===== src/rtl/serial_tx.sv =====
// Frame serialiser: start bit (0), DATA_W payload bits LSB first, stop bit (1),
// each held for CLKS_PER_BIT clocks; line idles high and is driven from a flop.
module serial_tx #(
  parameter int unsigned DATA_W       = 8,
  parameter int unsigned CLKS_PER_BIT = 4
) (
  input  logic              clk,
  input  logic              rst,
  input  logic [DATA_W-1:0] tx_data,
  input  logic              tx_valid,
  output logic              tx_ready,
  output logic              tx_out,
  output logic              busy
);

  localparam int unsigned CNT_W = (CLKS_PER_BIT > 1) ? $clog2(CLKS_PER_BIT) : 1;
  localparam int unsigned IDX_W = (DATA_W > 1) ? $clog2(DATA_W) : 1;
  localparam logic [CNT_W-1:0] CNT_LAST = CNT_W'(CLKS_PER_BIT - 1);
  localparam logic [IDX_W-1:0] IDX_LAST = IDX_W'(DATA_W - 1);

  typedef enum logic [1:0] {
    IDLE,
    START,
    DATA,
    STOP
  } state_e;

  state_e            state_q;
  logic [CNT_W-1:0]  cnt_q;
  logic [IDX_W-1:0]  idx_q;
  logic [DATA_W-1:0] shift_q;
  logic              tx_q;
  logic              bit_end;

  assign bit_end  = (cnt_q == CNT_LAST);
  assign tx_ready = (state_q == IDLE) && !rst;
  assign busy     = (state_q != IDLE);
  assign tx_out   = tx_q;

  always_ff @(posedge clk) begin
    if (rst) begin
      state_q <= IDLE;
      cnt_q   <= '0;
      idx_q   <= '0;
      shift_q <= '0;
      tx_q    <= 1'b1;
    end else begin
      case (state_q)
        IDLE: begin
          if (tx_valid) begin
            state_q <= START;
            shift_q <= tx_data;
            cnt_q   <= '0;
            tx_q    <= 1'b0;
          end
        end
        START: begin
          if (bit_end) begin
            state_q <= DATA;
            cnt_q   <= '0;
            idx_q   <= '0;
            tx_q    <= shift_q[0];
            shift_q <= shift_q >> 1;
          end else begin
            cnt_q <= cnt_q + CNT_W'(1);
          end
        end
        DATA: begin
          if (bit_end) begin
            cnt_q <= '0;
            if (idx_q == IDX_LAST) begin
              state_q <= STOP;
              tx_q    <= 1'b1;
            end else begin
              // Next bit is pre-shifted into bit 0 so the line flop always loads shift_q[0].
              idx_q   <= idx_q + IDX_W'(1);
              tx_q    <= shift_q[0];
              shift_q <= shift_q >> 1;
            end
          end else begin
            cnt_q <= cnt_q + CNT_W'(1);
          end
        end
        STOP: begin
          if (bit_end) begin
            state_q <= IDLE;
            cnt_q   <= '0;
          end else begin
            cnt_q <= cnt_q + CNT_W'(1);
          end
        end
        default: begin
          state_q <= IDLE;
          tx_q    <= 1'b1;
        end
      endcase
    end
  end

endmodule


===== config.mk =====
export PLATFORM = ihp-sg13g2
export DESIGN_NAME = serial_tx
export DESIGN_NICKNAME = d
export VERILOG_FILES = /design/src/rtl/serial_tx.sv
export SDC_FILE = /design/constraint.sdc
export NUM_CORES = 1
export LEC_CHECK = 0
export BUFFER_PORTS_ARGS = -buffer_cell sg13g2_buf_2
export CAP_MARGIN = 25
export CORE_AREA = 20 20 83 86
export CTS_CLUSTER_SIZE = 7
export DETAILED_ROUTE_END_ITERATION = 16
export DIE_AREA = 0 0 103 106
export PLACE_DENSITY = 0.67
export SYNTH_ARGS = -nofsm -noshare
export SYNTH_HDL_FRONTEND = slang
export SYNTH_SLANG_ARGS = --single-unit

===== constraint.sdc =====
create_clock -name clk -period 1.1 [get_ports clk]
set_input_delay 0.22 -clock clk [delete_from_list [all_inputs] [get_ports clk]]
set_output_delay 0.22 -clock clk [all_outputs]
set_load 0.01 [all_outputs]

* Yosys cells after proc, flatten, opt, wreduce, memory -nomap -nowiden *
Index checks and enable logic that the tools add are counted.

word-level totals
  register bits after elaboration = 16
  input bits = 11
  output and inout port bits = 3
  logic and storage cells = 52

cells by class
  add/subtract/negate cells = 2
  eq/ne operators = 11
  muxes and demuxes = 23
  reductions and logical operators = 11

operators by type and width
  operator                                                               count
  8-bit two-way mux                                                      4
  8-bit case mux with 3 select lines                                     1
  2-bit two-way mux                                                      7
  2-bit != test, second input constant                                   6
  5-bit AND reduction                                                    2
  3-bit two-way mux                                                      3
  2-bit case mux with 4 select lines                                     1
  4-bit AND reduction                                                    2
  2-bit equality test, second input constant                             3
  3-bit case mux with 2 select lines                                     1
  1-bit two-way mux                                                      4
  2-bit case mux with 2 select lines                                     1
  2-bit nonzero test                                                     2
  3-bit by 1-bit adder with 3-bit output, second input constant          1
  3-bit equality test, second input constant                             1
  1-bit case mux with 3 select lines                                     1
  3-bit nonzero test                                                     1
  3-bit OR reduction                                                     1
  2-bit by 1-bit adder with 2-bit output, second input constant          1
  2-bit by 1-bit equality test with 1-bit output, second input constant  1
  2-bit logical NOT                                                      1
  1-bit logical AND                                                      1
  1-bit logical NOT                                                      1

* Depth between registers and ports, before layout *
Gate-level depths: netlist of the first run.

  depth after elaboration = 4
  mapped depth = 5
  depth with buffers taken out = 4

* Worst setup path after synthesis of the first run *
Ideal clock, no wire load.

  path type = register to register
  start point = register state_q[1]
  end point = register shift_q[4]
  library setup time = 122 ps
  data arrival time = 1030 ps
  data required time = 978 ps
  setup slack = -52 ps
  stages on the path, launching flop included = 6
  buffers on the path = 1
  cells stage by stage = dfrbpq_1 buf_16 xor2_1 a22oi_1 nor2_2 mux2_1

between the ends
  cells in the longest elaborated chain, start to end = 3
  elaborated cells between the ends (all ways) = 10
  those cells by class = 6 x eq/ne; 1 x mux; 3 x reduce/logical

RTL lines
  what                                                           RTL line  RTL
  from (decl)                                                    28        state_e state_q;
  from (signal assigned)                                         42        state_q <= IDLE;
  from (signal assigned)                                         51        state_q <= START;
  from (signal assigned)                                         59        state_q <= DATA;
  2-bit equality test (tied with other cells)                    48        case (state_q)
  2-bit != test (no line) or 3-bit nonzero test (tied branches)  -
  5-bit AND reduction (no line)                                  -
  to (signal assigned)                                           52        shift_q <= tx_data;
  to (signal assigned)                                           63        shift_q <= shift_q >> 1;
  to (signal assigned)                                           78        shift_q <= shift_q >> 1;
  to (decl)                                                      31        logic [DATA_W-1:0] shift_q;

Parallel ways exist; a longest one is shown, timed or not.
A chain may end at the register's enable or synchronous reset.

* Worst setup path in the final report of the first run *
  start point = register cnt_q[0]
  end point = register shift_q[4]

between the ends
  cells in the longest elaborated chain, start to end = 3
  elaborated cells between the ends (all ways) = 4
  those cells by class = 3 x eq/ne; 1 x reduce/logical

RTL lines
  what                             RTL line  RTL
  from (decl)                      29        logic [CNT_W-1:0] cnt_q;
  from (signal assigned)           65        cnt_q <= cnt_q + CNT_W'(1);
  from (signal assigned)           81        cnt_q <= cnt_q + CNT_W'(1);
  from (signal assigned)           89        cnt_q <= cnt_q + CNT_W'(1);
  2-bit equality test *            35        assign bit_end = (cnt_q == CNT_LAST);
  2-bit != test (no line)          -
  5-bit AND reduction (no line) *  -

Mark *: on every way between the ends. The rest lies on a longest branch, timed or not.

==> results.toml, run 1 <==
[routing]
drtIter0Drc = 41
drtPass1Iterations = 3
vias = 771
drc = 0
wl_microns = 2720
wl_per_cell_microns = 18.3
vias_per_cell = 5.17
detail-route-antenna-nets = 0

[setup_path]
required_ns = 1.17
crit_arrival_ns = 1.09
critical_path_class = "reg -> reg"
reg2reg_slack_ns = 0.08
r2r-end = "shift_q[4]"
crit_path_end_kind = "register"
r2r_cells = 4
startpoint_type = "register"
r2r_start = "cnt_q[0]"
crit_path_max_fanout = 7

[synth]
synthesis.instances = 110
synthTopCellsByArea = "dfrbpq_1, a21oi_1, nand2_1, mux2_1, nor2b_1"
synthMostInstantiatedCell = "nand2_1"
ys.flop_type = "dfrbpq_1"
synth_top_area_cell = "dfrbpq_1"
synthTopCellsByCount = "nand2_1, a21oi_1, dfrbpq_1"
synth_seq_cells = 16
seq_area_frac_synth = 0.457
synth_top_area_share = 0.457
yosysWarnings = 1
avgSynthCellArea_sq_um = 15.6
synth_area_sq_mm = 0.00171
yosysUniqueCellTypes = 23

[timing]
tightest_slew_ns = 0.347
min_period_ns = 1.02
whs_ns = 0.238
setup_tns_ns = 0
max_freq_ghz = 0.981
final_hold_viol_count = 0
slew_violations = 0
setup_violations = 0
layout_setup_ws_ns = 0.0810
finalClockSkew_ns = 0.00624
drv_fanout = 0
relSlewSlack = 0.862
fin_crit_sh = 0.926
rsz0062_at_grt = "no"

[place]
portBuffers = 13
place_hpwl_microns = 2170
place_ws_ns = 0.0852
place_inst = 141
gp_congestion = 0.489

[clock_tree]
cts_tree = "done"
clk_pin_slew_worst_paths_ns = 0.05
clk_path_buf_depth = 2
cts.sinks = 16
clkLatencyLatePin_ns = 0.19
cts_root_buf = "buf_2"
cts_max_level = 2
cts-buffers-inserted = 5

[pwr]
p_leak_uw = 0.117
peakVddDrop_v = 0.00427
p_per_area_mw_per_mm2 = 594

[grt]
grt_max_degree = 9
grt_pass1_wl_microns = 4620
grt_pass1_vias = 843
antenna_found_initial = 0
grt_overflow = 0
grt.total_usage = 0.0400

[layout]
syn_to_final_growth_pct = 16.2
fin_cells = 149
multi_input_area_sq_um = 818
final_util = 0.528
fill_cells = 223
final_nets = 159
layout.area.seq_sq_um = 786
antenna_cells = 0
drive_gt1_frac = 0.148

[floorplan]
die_w_microns = 103
n_tap_cell = 0
io_pins = 14
die_h_microns = 106
coreArea_sq_mm = 0.00377
die_area_sq_mm = 0.0109
row_count = 16
initial_core_util = 0.454

[min_path]
worstHoldEndpoint = "shift_q[7]"
hold_class = "in -> reg"
hp-start = "tx_data[7]"
holdPathStages = 3

[run]
maxCapViolations = 0

[outcome]
status = "completed"
[layer usage]
layer | wire length (microns) | share of wire | GRT usage | vias to the layer above
Metal1 | - | - | - | 442
Metal4 | 41 | 0.015 | 0 | 0
Metal3 | 1200 | 0.44 | 0.0612 | 5
Metal5 | 0 | 0 | 0 | -
Metal2 | 1480 | 0.54 | 0.105 | 324
[worst max path at each step]
stage,start,end,slack (ns),cells past startpoint
floorplan,state_q[1],shift_q[4],-0.03,5
global placement,idx_q[0],shift_q[5],0.10,4
detailed placement,cnt_q[0],shift_q[4],0.09,4
CTS,cnt_q[0],shift_q[6],0.08,4
global route,cnt_q[0],shift_q[3],0.009,4
finish,cnt_q[0],shift_q[4],0.08,4
[final cells by class]
cell class                 count  area share
inverter                       4      0.0109
timing repair buffer          21      0.0920
sequential                    16       0.394
multi-input combinational     84       0.411
clock buffer                   8      0.0337
tie                           16      0.0583
[cells by family after synthesis]
group	after synthesis	synth area share
DFF	16	0.457
other	1	0.00423
AOI/OAI and AO/OA	25	0.133
xor gates and xnor gates	3	0.0254
buffers and inverters	9	0.0656
and+or+nand+nor	49	0.240
muxes	7	0.0741
[cells in the final DEF, fill, tap and decap left out, drive strengths merged, types with 2 or more instances in the layout]
master,synthesis,layout
buf,5,29
nand2,19,19
a21oi,18,18
tiehi,1,16
dfrbpq,16,16
nor2b,10,10
mux2,7,7
nor2,7,7
o21ai,6,6
nor3,6,6
inv,4,4
nand3,2,2
xnor2,2,2
[through the flow]
stage	area, sq um	total power, uW
after floorplan	1830	911
after global placement	1920	941
after detailed placement	1920	943
after CTS	1980	1200
after global routing	1990	1240
final	1990	1180
[where the power goes]
group | internal (uW) | switching [uW]
combinational | 51.9 | 56.8
sequential | 813 | 10.2
clock | 120 | 130
total | 985 | 197
[sequential cells by signal, summed over array words and instances (netlist names)]
name     count
cnt_q        2
idx_q        3
tx_out       1
shift_q      8
state_q      2
[critical path, stage by stage, from the launching register on]
cell,delay (ns)
dfrbpq_1,0.22
and2_1,0.15
a22oi_1,0.12
nor2_2,0.21
mux2_1,0.21
[timing repair]
action / CTS / global route
setup endpoints to repair: 0 / 8
hold buffers: 0 / 0
gates resized for setup: 0 / 1
setup buffers: 0 / 0
Power figures use the tool's default switching activity.
==> run 2: changes to the inputs <==
--- a/config.mk
+++ b/config.mk
@@ -11,7 +11,6 @@
 export CTS_CLUSTER_SIZE = 7
 export DETAILED_ROUTE_END_ITERATION = 16
 export DIE_AREA = 0 0 103 106
-export PLACE_DENSITY = 0.67
 export SYNTH_ARGS = -nofsm -noshare
 export SYNTH_HDL_FRONTEND = slang
 export SYNTH_SLANG_ARGS = --single-unit
==> constraint.sdc (replaced) <==
create_clock -name clk -period 1.25 [get_ports clk]
set_input_delay 0.25 -clock clk [delete_from_list [all_inputs] [get_ports clk]]
set_output_delay 0.25 -clock clk [all_outputs]
set_load 0.01 [all_outputs]
==> run 2 against run 1 <==
  * Global-route usage grew 0.42 points
  * Die area is the same
  * Combinational power shrank 12%
  * Largest cell class unchanged
  * Setup slack gained 0.072 ns
  * Via count grew 3.0%
  * Sequential power shrank 12%
  * Critical endpoint is now shift_q[3]
  * Fmax shrank 7.1%
  * Clock power shrank 24%
  * Non-clock buffer count is the same
  * Final cell count shrank 2.0%
==> results.toml, run 2 (synthesis gave the netlist of run 1 again) <==
[setup_path]
cp_cell_sequence = "xor2_1 -> a22oi_1 -> nor2_2 -> mux2_1"
required_ns = 1.32
crit_arrival_ns = 1.17
crit_path_end_kind = "register"
cpMaxStageDelayCell = "dfrbpq_1"
crit_path_max_fanout = 7
critical_path_class = "reg -> reg"
critPathBufInv = 0
slowest_delay_ns = 0.25
startpoint_type = "register"
reg2reg_slack_ns = 0.15
cpLargestDelayFamily = "flip-flops"

[routing]
vias = 794
drtIter0Drc = 36
detail-route-antenna-nets = 0
wl_microns = 2970
drc = 0
vias_per_cell = 5.44
drtPass1Iterations = 4
wl_per_cell_microns = 20.3

[pwr]
p_leak_uw = 0.117
p_switching_uw = 171
switching_share = 0.169
seq_power_share = 0.717
peakVddDrop_v = 0.00688
clkPwrFrac = 0.188
internal-power_uw = 840
p_per_area_mw_per_mm2 = 517
comb_power_share = 0.095

[place]
portBuffers = 13
gp_congestion = 0.491
place_hpwl_microns = 2320
placed_cell_area_sq_mm = 0.00191

[timing]
finalClockSkew_ns = 0.00378
drv_fanout = 0
fin_crit_sh = 0.878
max_freq_ghz = 0.912
final_hold_viol_count = 0
slew_violations = 0
setup_violations = 0
setup_tns_ns = 0
relSlewSlack = 0.902
tightest_slew_ns = 0.245
rsz0062_at_grt = "no"
min_period_ns = 1.10

[clock_tree]
cts_tree = "done"
cts_root_buf = "buf_2"
cts-buffers-inserted = 5
clk_pin_slew_worst_paths_ns = 0.05
cts.repair.resized = 0
clkLatencyLatePin_ns = 0.19
cts_setup_buffers = 0
cts.sinks = 16
postCtsHoldBufs = 0
cts_max_level = 2
clk_path_buf_depth = 2

[floorplan]
io_pins = 14
row_count = 16
die_area_sq_mm = 0.0109
die_h_microns = 106
n_tap_cell = 0
initial_core_util = 0.454
coreArea_sq_mm = 0.00377
die_w_microns = 103

[layout]
final_nets = 159
largest_register_ffs = 8
reg_top3 = "shift_q: 8 flops, idx_q: 3 flops"
layout_common_cells = "nand2_1, a21oi_1, buf_2"
syn_to_final_growth_pct = 14.0
final_area_sq_mm = 0.00195
antenna_cells = 0
top_register = "shift_q"
drive_gt1_frac = 0.130
mostFrequentLayoutCell = "nand2_1"

[grt]
grt.total_usage = 0.0442
grt_pass1_wl_microns = 5130
antenna_found_initial = 0
grt_max_degree = 9
grt_pass1_vias = 861
grt_overflow = 0

[outcome]
status = "completed"

[min_path]
hold_class = "in -> reg"

[run]
maxCapViolations = 0
run 2: changes by cell type in the layout (fill, tap and decap cells not counted):
cell,delta
buf_1,-2
buf_4,-1
dfrbpq_1,+1
dfrbpq_2,-1
nor3_1,+1
nor3_2,-1
run 2: power by group through the flow:
stage          logic, uW  registers [uW]  clock network, uW
2_1_floorplan       69.1             732                  0
3_3_place_gp        94.0             734                  0
3_5_place_dp        96.3             735                  0
4_1_cts             96.5             725                200
5_1_grt              109             725                217
6_report            95.8             725                190
run 2: path summary, 6_finish.rpt:
path	from	cells past startpoint	to
hold / removal	tx_data[7]	3	shift_q[7]
setup / recovery	state_q[1]	4	shift_q[3]
hold reg to reg	shift_q[7]	2	shift_q[7]
setup reg to reg	state_q[1]	4	shift_q[3]
run 2: tightest hold or removal path, stage by stage:
cell and delay, ns:
buf_2 0.06, nand4_1 0.04, a21oi_1 0.06
run 2: layer usage:
layer   up-vias  global-route usage  routed length [microns]
Metal1      440                   -                        -
Metal2      337               0.120                     1640
Metal3       17              0.0655                     1250
Metal4        0                   0                       74
Metal5        -                   0                        0
run 2: metrics by stage:
stage / utilization / hold WS (ns) / total power (uW) / std cells / setup slack (ns)
5_1_grt: 0.518 / 0.252 / 1050 / 146 / 0.0559
3_5_place_dp: 0.506 / 0.301 / 831 / 141 / 0.161
4_1_cts: 0.518 / 0.248 / 1020 / 146 / 0.148
3_3_place_gp: 0.506 / 0.300 / 828 / 141 / 0.186
6_report: 0.518 / 0.259 / 1010 / 146 / 0.153
2_1_floorplan: - / 0.281 / 801 / 125 / 0.0979
run 2: layout make-up:
type / instances / area, sq um
clock buffers: 5 / 45.4
multi-input cells: 84 / 811
flip-flops and latches: 16 / 784
fillers: 251 / 1820
inverters: 4 / 21.8
repair buffers: 21 / 176
tie cells: 16 / 116
==> run 3: changes to the inputs <==
--- a/config.mk
+++ b/config.mk
@@ -5,12 +5,13 @@
 export SDC_FILE = /design/constraint.sdc
 export NUM_CORES = 1
 export LEC_CHECK = 0
+export ABC_AREA = 1
 export BUFFER_PORTS_ARGS = -buffer_cell sg13g2_buf_2
 export CAP_MARGIN = 25
-export CORE_AREA = 20 20 83 86
+export CORE_MARGIN = 17
+export CORE_UTILIZATION = 35
 export CTS_CLUSTER_SIZE = 7
 export DETAILED_ROUTE_END_ITERATION = 16
-export DIE_AREA = 0 0 103 106
 export SYNTH_ARGS = -nofsm -noshare
 export SYNTH_HDL_FRONTEND = slang
 export SYNTH_SLANG_ARGS = --single-unit
==> run 3 against run 2 <==
  * Setup slack got worse by 0.018 ns
  * Design area up 3.5%
  * Hold slack lost 0.045 ns
  * Synthesized area up 1.2%
  * Via count increased by 4.4%
  * Critical endpoint is now tx_ready
  * Largest power group unchanged
==> results.toml, run 3 <==
[layout]
layout_common_cells = "nand2_1, nor2_1, inv_1, dfrbpq_1, tiehi"
layout.area.seq_sq_um = 784
mostFrequentLayoutCell = "nand2_1"
multi_input_area_sq_um = 809
top_register = "shift_q"
antenna_cells = 0
largest_register_ffs = 8
final_nets = 180
reg_top3 = "shift_q: 8 flops, idx_q: 3 flops"
fill_cells = 334
syn_to_final_growth_pct = 16.6
drive_gt1_frac = 0.126

[floorplan]
coreArea_sq_mm = 0.00477
die_area_sq_mm = 0.0109
io_pins = 14
die_h_microns = 104
die_w_microns = 104
initial_core_util = 0.364
row_count = 18
n_tap_cell = 0

[run]
maxCapViolations = 0

[timing]
max_freq_ghz = 0.897
min_period_ns = 1.11
relSlewSlack = 0.938
tightest_slew_ns = 0.154
drv_fanout = 0
slew_violations = 0
final_hold_viol_count = 0
setup_violations = 0
layout_setup_ws_ns = 0.135
rsz0062_at_grt = "no"
setup_tns_ns = 0
finalClockSkew_ns = 0.00134
fin_crit_sh = 0.892

[routing]
vias = 829
drtPass1Iterations = 4
wl_microns = 2720
wl_per_cell_microns = 16.3
drtIter0Drc = 67
vias_per_cell = 4.96
drc = 0
detail-route-antenna-nets = 0

[place]
place_hpwl_microns = 2110
gp_congestion = 0.486
place_ws_ns = 0.190
portBuffers = 13

[clock_tree]
cts.repair.resized = 0
cts-buffers-inserted = 5
cts_max_level = 2
clkLatencyLatePin_ns = 0.19
clk_path_buf_depth = 2
clk_pin_slew_worst_paths_ns = 0.04
cts_root_buf = "buf_4"
postCtsHoldBufs = 0
cts_setup_buffers = 0
cts_tree = "done"
cts.sinks = 16

[synth]
synthMostInstantiatedCell = "nand2_1"
synthTopCellsByCount = "nand2_1, nor2_1, dfrbpq_1, inv_1, nor2b_1"
seq_area_frac_synth = 0.452
yosysWarnings = 1
synth_top_area_share = 0.452
synth_top_area_cell = "dfrbpq_1"
synthesis.instances = 132
synth_seq_cells = 16
synthTopCellsByArea = "dfrbpq_1, nand2_1, nor2_1, nor2b_1, nand3_1"
yosysUniqueCellTypes = 19
ys.flop_type = "dfrbpq_1"
synth_area_sq_mm = 0.00173
avgSynthCellArea_sq_um = 13.1

[setup_path]
critical_path_class = "reg -> out"
startpoint_type = "register"
required_ns = 1.00
crit_path_end_kind = "output pin"
crit_arrival_ns = 0.86
crit_path_max_fanout = 8

[grt]
grt_pass1_vias = 856
grt_pass1_wl_microns = 4720
grt_overflow = 0
antenna_found_initial = 0
grt.total_usage = 0.0414
grt_max_degree = 9

[pwr]
p_per_area_mw_per_mm2 = 567
peakVddDrop_v = 0.00335
p_leak_uw = 0.172

[min_path]
hold_class = "in -> reg"

[outcome]
status = "completed"
-- run 3: cell types whose count changed after synthesis, moves of 5 or more --
cell and change:
nand2_1 +7, mux2_1 -7, nor2b_1 +5, nor2_1 +14, nand3_1 +11, inv_1 +12, a21oi_1 -10
-- run 3: layout make-up --
| type | instances | area share |
|---|---|---|
| Multi-Input combinational cell | 96 | 0.400 |
| Tie cell | 16 | 0.0574 |
| Inverter | 16 | 0.0430 |
| Timing Repair Buffer | 18 | 0.0762 |
| Clock buffer | 5 | 0.0359 |
| Sequential cell | 16 | 0.387 |
-- run 3: worst paths after layout --
check / startpoint / end / slack [ns] / depth (start not counted)
hold reg to reg: idx_q[0] / idx_q[0] / 0.30 / 1
setup reg to reg: state_q[1] / shift_q[2] / 0.19 / 6
setup / recovery: state_q[0] / tx_ready / 0.14 / 4
hold / removal: rst / idx_q[1] / 0.21 / 2
-- run 3: where the power goes --
group / total, uW / internal (uW) / switching (uW)
registers: 744 / 733 / 11.6
clock network: 265 / 146 / 119
logic: 138 / 61.2 / 77.1
-- run 3: cells by family after synthesis --
logic type,count (synthesis),share of synthesized area
XOR/XNOR,2,0.0167
flip-flops,16,0.452
other,1,0.00418
buffers and inverters,19,0.0774
AND/OR/NAND/NOR,83,0.392
AO/OA/AOI/OAI,11,0.0575
-- run 3: metal layers --
| metal | wire length, microns | GRT usage |
|---|---|---|
| Metal2 | 1340 | 0.102 |
| Metal3 | 1310 | 0.0678 |
| Metal4 | 72 | 0 |
| Metal5 | 0 | 0 |
-- run 3: worst max-delay path: stages (launching register included) --
cell	delay (ns)
dfrbpq_1	0.24
nor2_1	0.16
inv_1	0.12
nor2_1	0.07
buf_2	0.09
-- run 3: through the flow --
step	util	hold WS [ns]	cell area [sq um]	total power (uW)	cells
CTS	0.424	0.209	2020	1160	167
floorplan	-	0.269	1840	855	147
detailed placement	0.409	0.295	1950	890	162
global route	0.424	0.209	2020	1210	167
finish	0.424	0.213	2020	1150	167
global placement	0.409	0.284	1950	888	162
